File: src/rtl/seq_alu.sv
// rtl/seq_alu.sv - registered ALU with valid/ready handshake and iterative multu/divu
// Optional: SEQ_ALU_OVF_EN adds the signed add/sub overflow flag on ovf.
module seq_alu #(
  parameter int WIDTH = 32,
  parameter int SHW   = $clog2(WIDTH)
) (
  input  logic             clk,
  input  logic             rst_n,
  input  logic             in_valid,
  output logic             in_ready,
  input  logic [2:0]       op,
  input  logic [WIDTH-1:0] a,
  input  logic [WIDTH-1:0] b,
  output logic             busy,
  output logic             done,
  output logic [WIDTH-1:0] result,
  output logic [WIDTH-1:0] hi,
  output logic             dz,
  output logic             ovf
);

  typedef enum logic [1:0] {IDLE, RUN, FIN} state_t;

  state_t           state, state_n;
  logic [SHW-1:0]   cnt;
  logic             is_div;
  logic [WIDTH-1:0] acc_hi, acc_lo, opnd;

  logic             accept, is_iter, div0, last;
  logic [WIDTH-1:0] alu_res, sum, diff;
  logic [WIDTH:0]   mul_sum, div_rr, div_diff;
  logic [WIDTH-1:0] step_hi, step_lo;

  assign busy     = (state == RUN);
  assign in_ready = ~busy;
  assign done     = (state == FIN);
  assign accept   = in_valid & in_ready;
  assign is_iter  = op[2] & op[1];
  assign div0     = (op == 3'b111) && (b == '0);
  assign last     = (cnt == SHW'(WIDTH - 1));
  assign sum      = a + b;
  assign diff     = a - b;

  always_ff @(posedge clk or negedge rst_n) begin
    if (!rst_n) state <= IDLE;
    else        state <= state_n;
  end

  always_comb begin
    state_n = state;
    case (state)
      IDLE, FIN: begin
        if (accept)             state_n = (is_iter && !div0) ? RUN : FIN;
        else if (state == FIN)  state_n = IDLE;
      end
      RUN:     if (last) state_n = FIN;
      default: state_n = IDLE;
    endcase
  end

  always_comb begin
    alu_res = '0;
    case (op)
      3'b000:  alu_res = sum;
      3'b001:  alu_res = diff;
      3'b010:  alu_res = a & b;
      3'b011:  alu_res = a | b;
      3'b100:  alu_res = a >> b[SHW-1:0];
      3'b101:  alu_res = $unsigned($signed(a) >>> b[SHW-1:0]);
      default: alu_res = '0;
    endcase
  end

  // One iteration step: shift-add (acc_lo holds multiplier) or restoring divide (acc_lo holds dividend/quotient).
  always_comb begin
    mul_sum  = {1'b0, acc_hi} + (acc_lo[0] ? {1'b0, opnd} : '0);
    div_rr   = {acc_hi, acc_lo[WIDTH-1]};
    div_diff = div_rr - {1'b0, opnd};
    step_hi  = mul_sum[WIDTH:1];
    step_lo  = {mul_sum[0], acc_lo[WIDTH-1:1]};
    if (is_div) begin
      step_hi = div_diff[WIDTH] ? div_rr[WIDTH-1:0] : div_diff[WIDTH-1:0];
      step_lo = {acc_lo[WIDTH-2:0], ~div_diff[WIDTH]};
    end
  end

  always_ff @(posedge clk or negedge rst_n) begin
    if (!rst_n) begin
      cnt    <= '0;
      is_div <= 1'b0;
      acc_hi <= '0;
      acc_lo <= '0;
      opnd   <= '0;
      result <= '0;
      hi     <= '0;
      dz     <= 1'b0;
    end else if (accept) begin
      cnt    <= '0;
      is_div <= op[0];
      acc_hi <= '0;
      acc_lo <= op[0] ? a : b;
      opnd   <= op[0] ? b : a;
      dz     <= div0;
      if (!is_iter) begin
        result <= alu_res;
        hi     <= '0;
      end else if (div0) begin
        result <= '1;
        hi     <= a;
      end
    end else if (state == RUN) begin
      cnt    <= cnt + SHW'(1);
      acc_hi <= step_hi;
      acc_lo <= step_lo;
      if (last) begin
        result <= step_lo;
        hi     <= step_hi;
      end
    end
  end

`ifdef SEQ_ALU_OVF_EN
  always_ff @(posedge clk or negedge rst_n) begin
    if (!rst_n) begin
      ovf <= 1'b0;
    end else if (accept) begin
      case (op)
        3'b000:  ovf <= (a[WIDTH-1] == b[WIDTH-1]) && (sum[WIDTH-1] != a[WIDTH-1]);
        3'b001:  ovf <= (a[WIDTH-1] != b[WIDTH-1]) && (diff[WIDTH-1] != a[WIDTH-1]);
        default: ovf <= 1'b0;
      endcase
    end
  end
`else
  assign ovf = 1'b0;
`endif

endmodule

File: config.mk
export PLATFORM = asap7
export DESIGN_NAME = seq_alu
export DESIGN_NICKNAME = d
export VERILOG_FILES = /design/src/rtl/seq_alu.sv
export SDC_FILE = /design/constraint.sdc
export NUM_CORES = 1
export LEC_CHECK = 0
export BUFFER_PORTS_ARGS = -buffer_cell BUFx4_ASAP7_75t_R
export CORE_MARGIN = 1
export CORE_UTILIZATION = 52
export CORNER = WC
export DETAILED_ROUTE_END_ITERATION = 10
export PLACE_DENSITY_LB_ADDON = 0.12
export SLEW_MARGIN = 20
export SYNTH_ARGS = -nofsm -noshare
export SYNTH_HDL_FRONTEND = slang
export SYNTH_SLANG_ARGS = --single-unit
File: constraint.sdc
# times in ps, capacitances in fF
create_clock -name clk -period 2140 [get_ports clk]
set_clock_uncertainty 15 [all_clocks]
set_input_delay 535 -clock clk [delete_from_list [all_inputs] [get_ports clk]]
set_output_delay 535 -clock clk [all_outputs]
set_load 2 [all_outputs]
==> impl_metrics.json <==
{
  "outcome": "finished clean",
  "maxCapViolations": 0,
  "p_per_area_mw_per_mm2": 2180,
  "vias": 28200,
  "worstPathRequired_ps": 2196,
  "grt_max_degree": 88,
  "final_layout_size_suffix_gt1_share_pct": 41.1,
  "pin_count": 139,
  "grt_pass1_vias": 24200,
  "hpwl_mm": 7.48,
  "start_kind": "primary input",
  "synth_cell_type_count": 48,
  "nets": 2932,
  "drc": 0,
  "numCtsBuffers": 17,
  "cp_max_fo": 45,
  "min_period_ps": 1485,
  "clk_path_buf_depth": 2,
  "firstDrtPassIters": 5,
  "setup_violations": 0,
  "cts_setup_buffers": 0,
  "regToRegSetupSlack_ps": 1073,
  "start_util_pct": 52.5,
  "setup.worst_path.class": "in2reg",
  "final_antenna_net_count": 0,
  "hold_buffers": 0,
  "fin_crit_sh_pct": 69.4,
  "grt_usage_pct": 15.9,
  "routabilityCongestion": 0.641,
  "holdCritPathClass": "reg2reg",
  "synth.avg_cell_area_um2": 0.118,
  "irDropWorstVdd_uv": 935,
  "worstMarginPinSlew_ps": 258,
  "num_antenna_cells": 0,
  "port_buffers": 137,
  "yosysWarnings": 1,
  "maxSlewHeadroom_pct": 19.4,
  "cts-root-buf": "BUFx8",
  "grt_setup_unrepaired": "no",
  "netlist_area_um2": 326,
  "path_clk_slew_ps": 20,
  "drt-total-wl_mm": 9.99,
  "critical_path_arrival_ps": 1541,
  "ys_async_sr_fraction_pct": 100,
  "ctsHtreeMaxLevel": 4,
  "hold_viol": 0,
  "ys.flop_type": "DFFASRHQNx1",
  "routedWlPerCell_um": 3.27,
  "die_w_um": 27.0,
  "ys_seq_elements": 169,
  "die_h_um": 27.0,
  "power_leakage_nw": 3640,
  "grt-ovfl-total": 0,
  "dieArea_um2": 731,
  "cts-resized-gates": 0,
  "grt_pass1_wl_mm": 14.5,
  "cts_tree": "done",
  "synthCells": 2768,
  "final_cells": 3056,
  "drt_iter0_drc": 962,
  "synthToLayoutAreaGrowth_pct": 5.93,
  "dp_cells": 3014,
  "final_util_pct": 55.6,
  "vias_per_cell": 9.22,
  "core_um2": 621,
  "setup_slack_ps": 655,
  "insertion_delay_ps": 120,
  "holdWs_ps": 70.7,
  "preCtsSetupSlack_ps": 582,
  "ys_seq_area_share_pct": 19.6,
  "maxSlewViolCount": 0,
  "fmax_ghz": 0.673,
  "crit_path_end_kind": "register",
  "rows": 92,
  "cts_num_sinks": 169,
  "tns_ps": 0
}
[report_power, final]
part	switching [W]	internal, W
Sequential	0.0000471	0.000117
Combinational	0.000244	0.000260
Clock	0.0000350	0.0000476
[cell families (layout without fill, tap and decap cells)]
group	count (synthesis)	count (layout)	share of synthesized area (%)
compound gates	943	943	33.3
simple gates	845	845	23.5
xor+xnor	216	216	10.6
other cells	2	170	0.0268
buf+inv	503	439	9.26
fa+ha+maj	90	90	3.69
flops	169	169	19.6
[layout by cell type, fill, tap and decap left out, types with 13 or more instances in the layout]
cell type	synthesis	layout
OR2x2	100	100
XNOR2x2	173	173
BUFx4	0	135
OR5x1	21	21
MAJx2	87	87
OA21x2	151	151
OA211x2	153	153
OAI21x1	38	38
AND2x2	190	190
BUFx16f	0	20
AND3x1	96	96
NAND2x1	169	169
AND4x1	21	21
OAI22x1	16	16
XOR2x2	41	41
AOI21x1	92	92
AOI22x1	17	17
OR4x1	40	40
NOR2x1	99	99
OA22x2	31	31
DFFASRHQNx1	169	169
TIEHIx1	1	169
AO32x1	31	31
AO21x1	274	272
INVx1	231	228
BUFx2	264	21
OR3x1	90	90
AO221x1	71	71
AOI211x1	13	13
[path summary, 6_finish.rpt]
kind,start,endpoint,depth (start not counted)
max,b[3],hi[4]$_DFFE_PN0P_,13
min,result[13]$_DFFE_PN0P_,result[13]$_DFFE_PN0P_,1
max reg2reg,acc_lo[0]$_DFFE_PN0P_,hi[29]$_DFFE_PN0P_,12
min reg2reg,result[13]$_DFFE_PN0P_,result[13]$_DFFE_PN0P_,1
max in group asynchronous,rst_n,acc_lo[24]$_DFFE_PN0P_,4
min in group asynchronous,rst_n,acc_hi[9]$_DFFE_PN0P_,1
[worst max-delay path, stage by stage]
cell     delay [ps]
BUFx4            70
OR4x1            75
BUFx2            83
OR3x1           106
OR3x1            71
OR5x1            88
AND3x1           40
AOI21x1          50
AND2x2          125
BUFx2           143
AND3x1           72
AOI21x1          20
OAI21x1          18
[through the flow]
stage               total power [W]  cell area, um2
floorplan                  0.000585             333
CTS                        0.000746             343
detailed placement         0.000663             335
global placement           0.000660             335
finish                     0.000755             345
global route               0.000777             345
[layout make-up]
cell class	count	area, um2
repair buffers	176	18.8
inverters	231	10.2
fillers	3411	276
flip-flops and latches	169	64.1
well taps	184	5.37
tie cells	170	7.44
clock buffers	19	5.69
multi-input cells	2094	232
clock inverters	13	2.14
[metal layers]
| metal | GRT usage, % | routed length [um] | up-vias |
|---|---|---|---|
| M1 | - | - | 9763 |
| M2 | 38.2 | 3420 | 15700 |
| M3 | 32.4 | 4880 | 2501 |
| M4 | 3.37 | 1390 | 243 |
| M5 | 3.35 | 304 | 0 |
| M6 | 0 | 0 | 0 |
| M7 | 0 | 0 | - |
[registers in the layout, summed over array words and instances (netlist names)]
name    count
acc_hi     32
dz          1
opnd       32
is_div      1
result     32
state       2
hi         32
cnt         5
acc_lo     32
[cells in the mapped netlist (31+ instances only)]
cell type | count | share of area (%)
INVx1 | 231 | 3.1
NAND2x1 | 169 | 4.5
XNOR2x2 | 173 | 8.5
MAJx2 | 87 | 3.5
AND2x2 | 190 | 5.1
AND3x1 | 96 | 2.6
NOR2x1 | 99 | 2.7
OAI21x1 | 38 | 1.4
OR4x1 | 40 | 1.3
OA22x2 | 31 | 1.4
BUFx2 | 264 | 5.9
OR3x1 | 90 | 2.4
AOI21x1 | 92 | 3.3
AO32x1 | 31 | 1.1
OA21x2 | 151 | 4.7
DFFASRHQNx1 | 169 | 20
OR2x2 | 100 | 2.7
OA211x2 | 153 | 5.5
AO221x1 | 71 | 3.2
AO21x1 | 274 | 7.4
XOR2x2 | 41 | 2.0
Power figures use the tool's default switching activity.
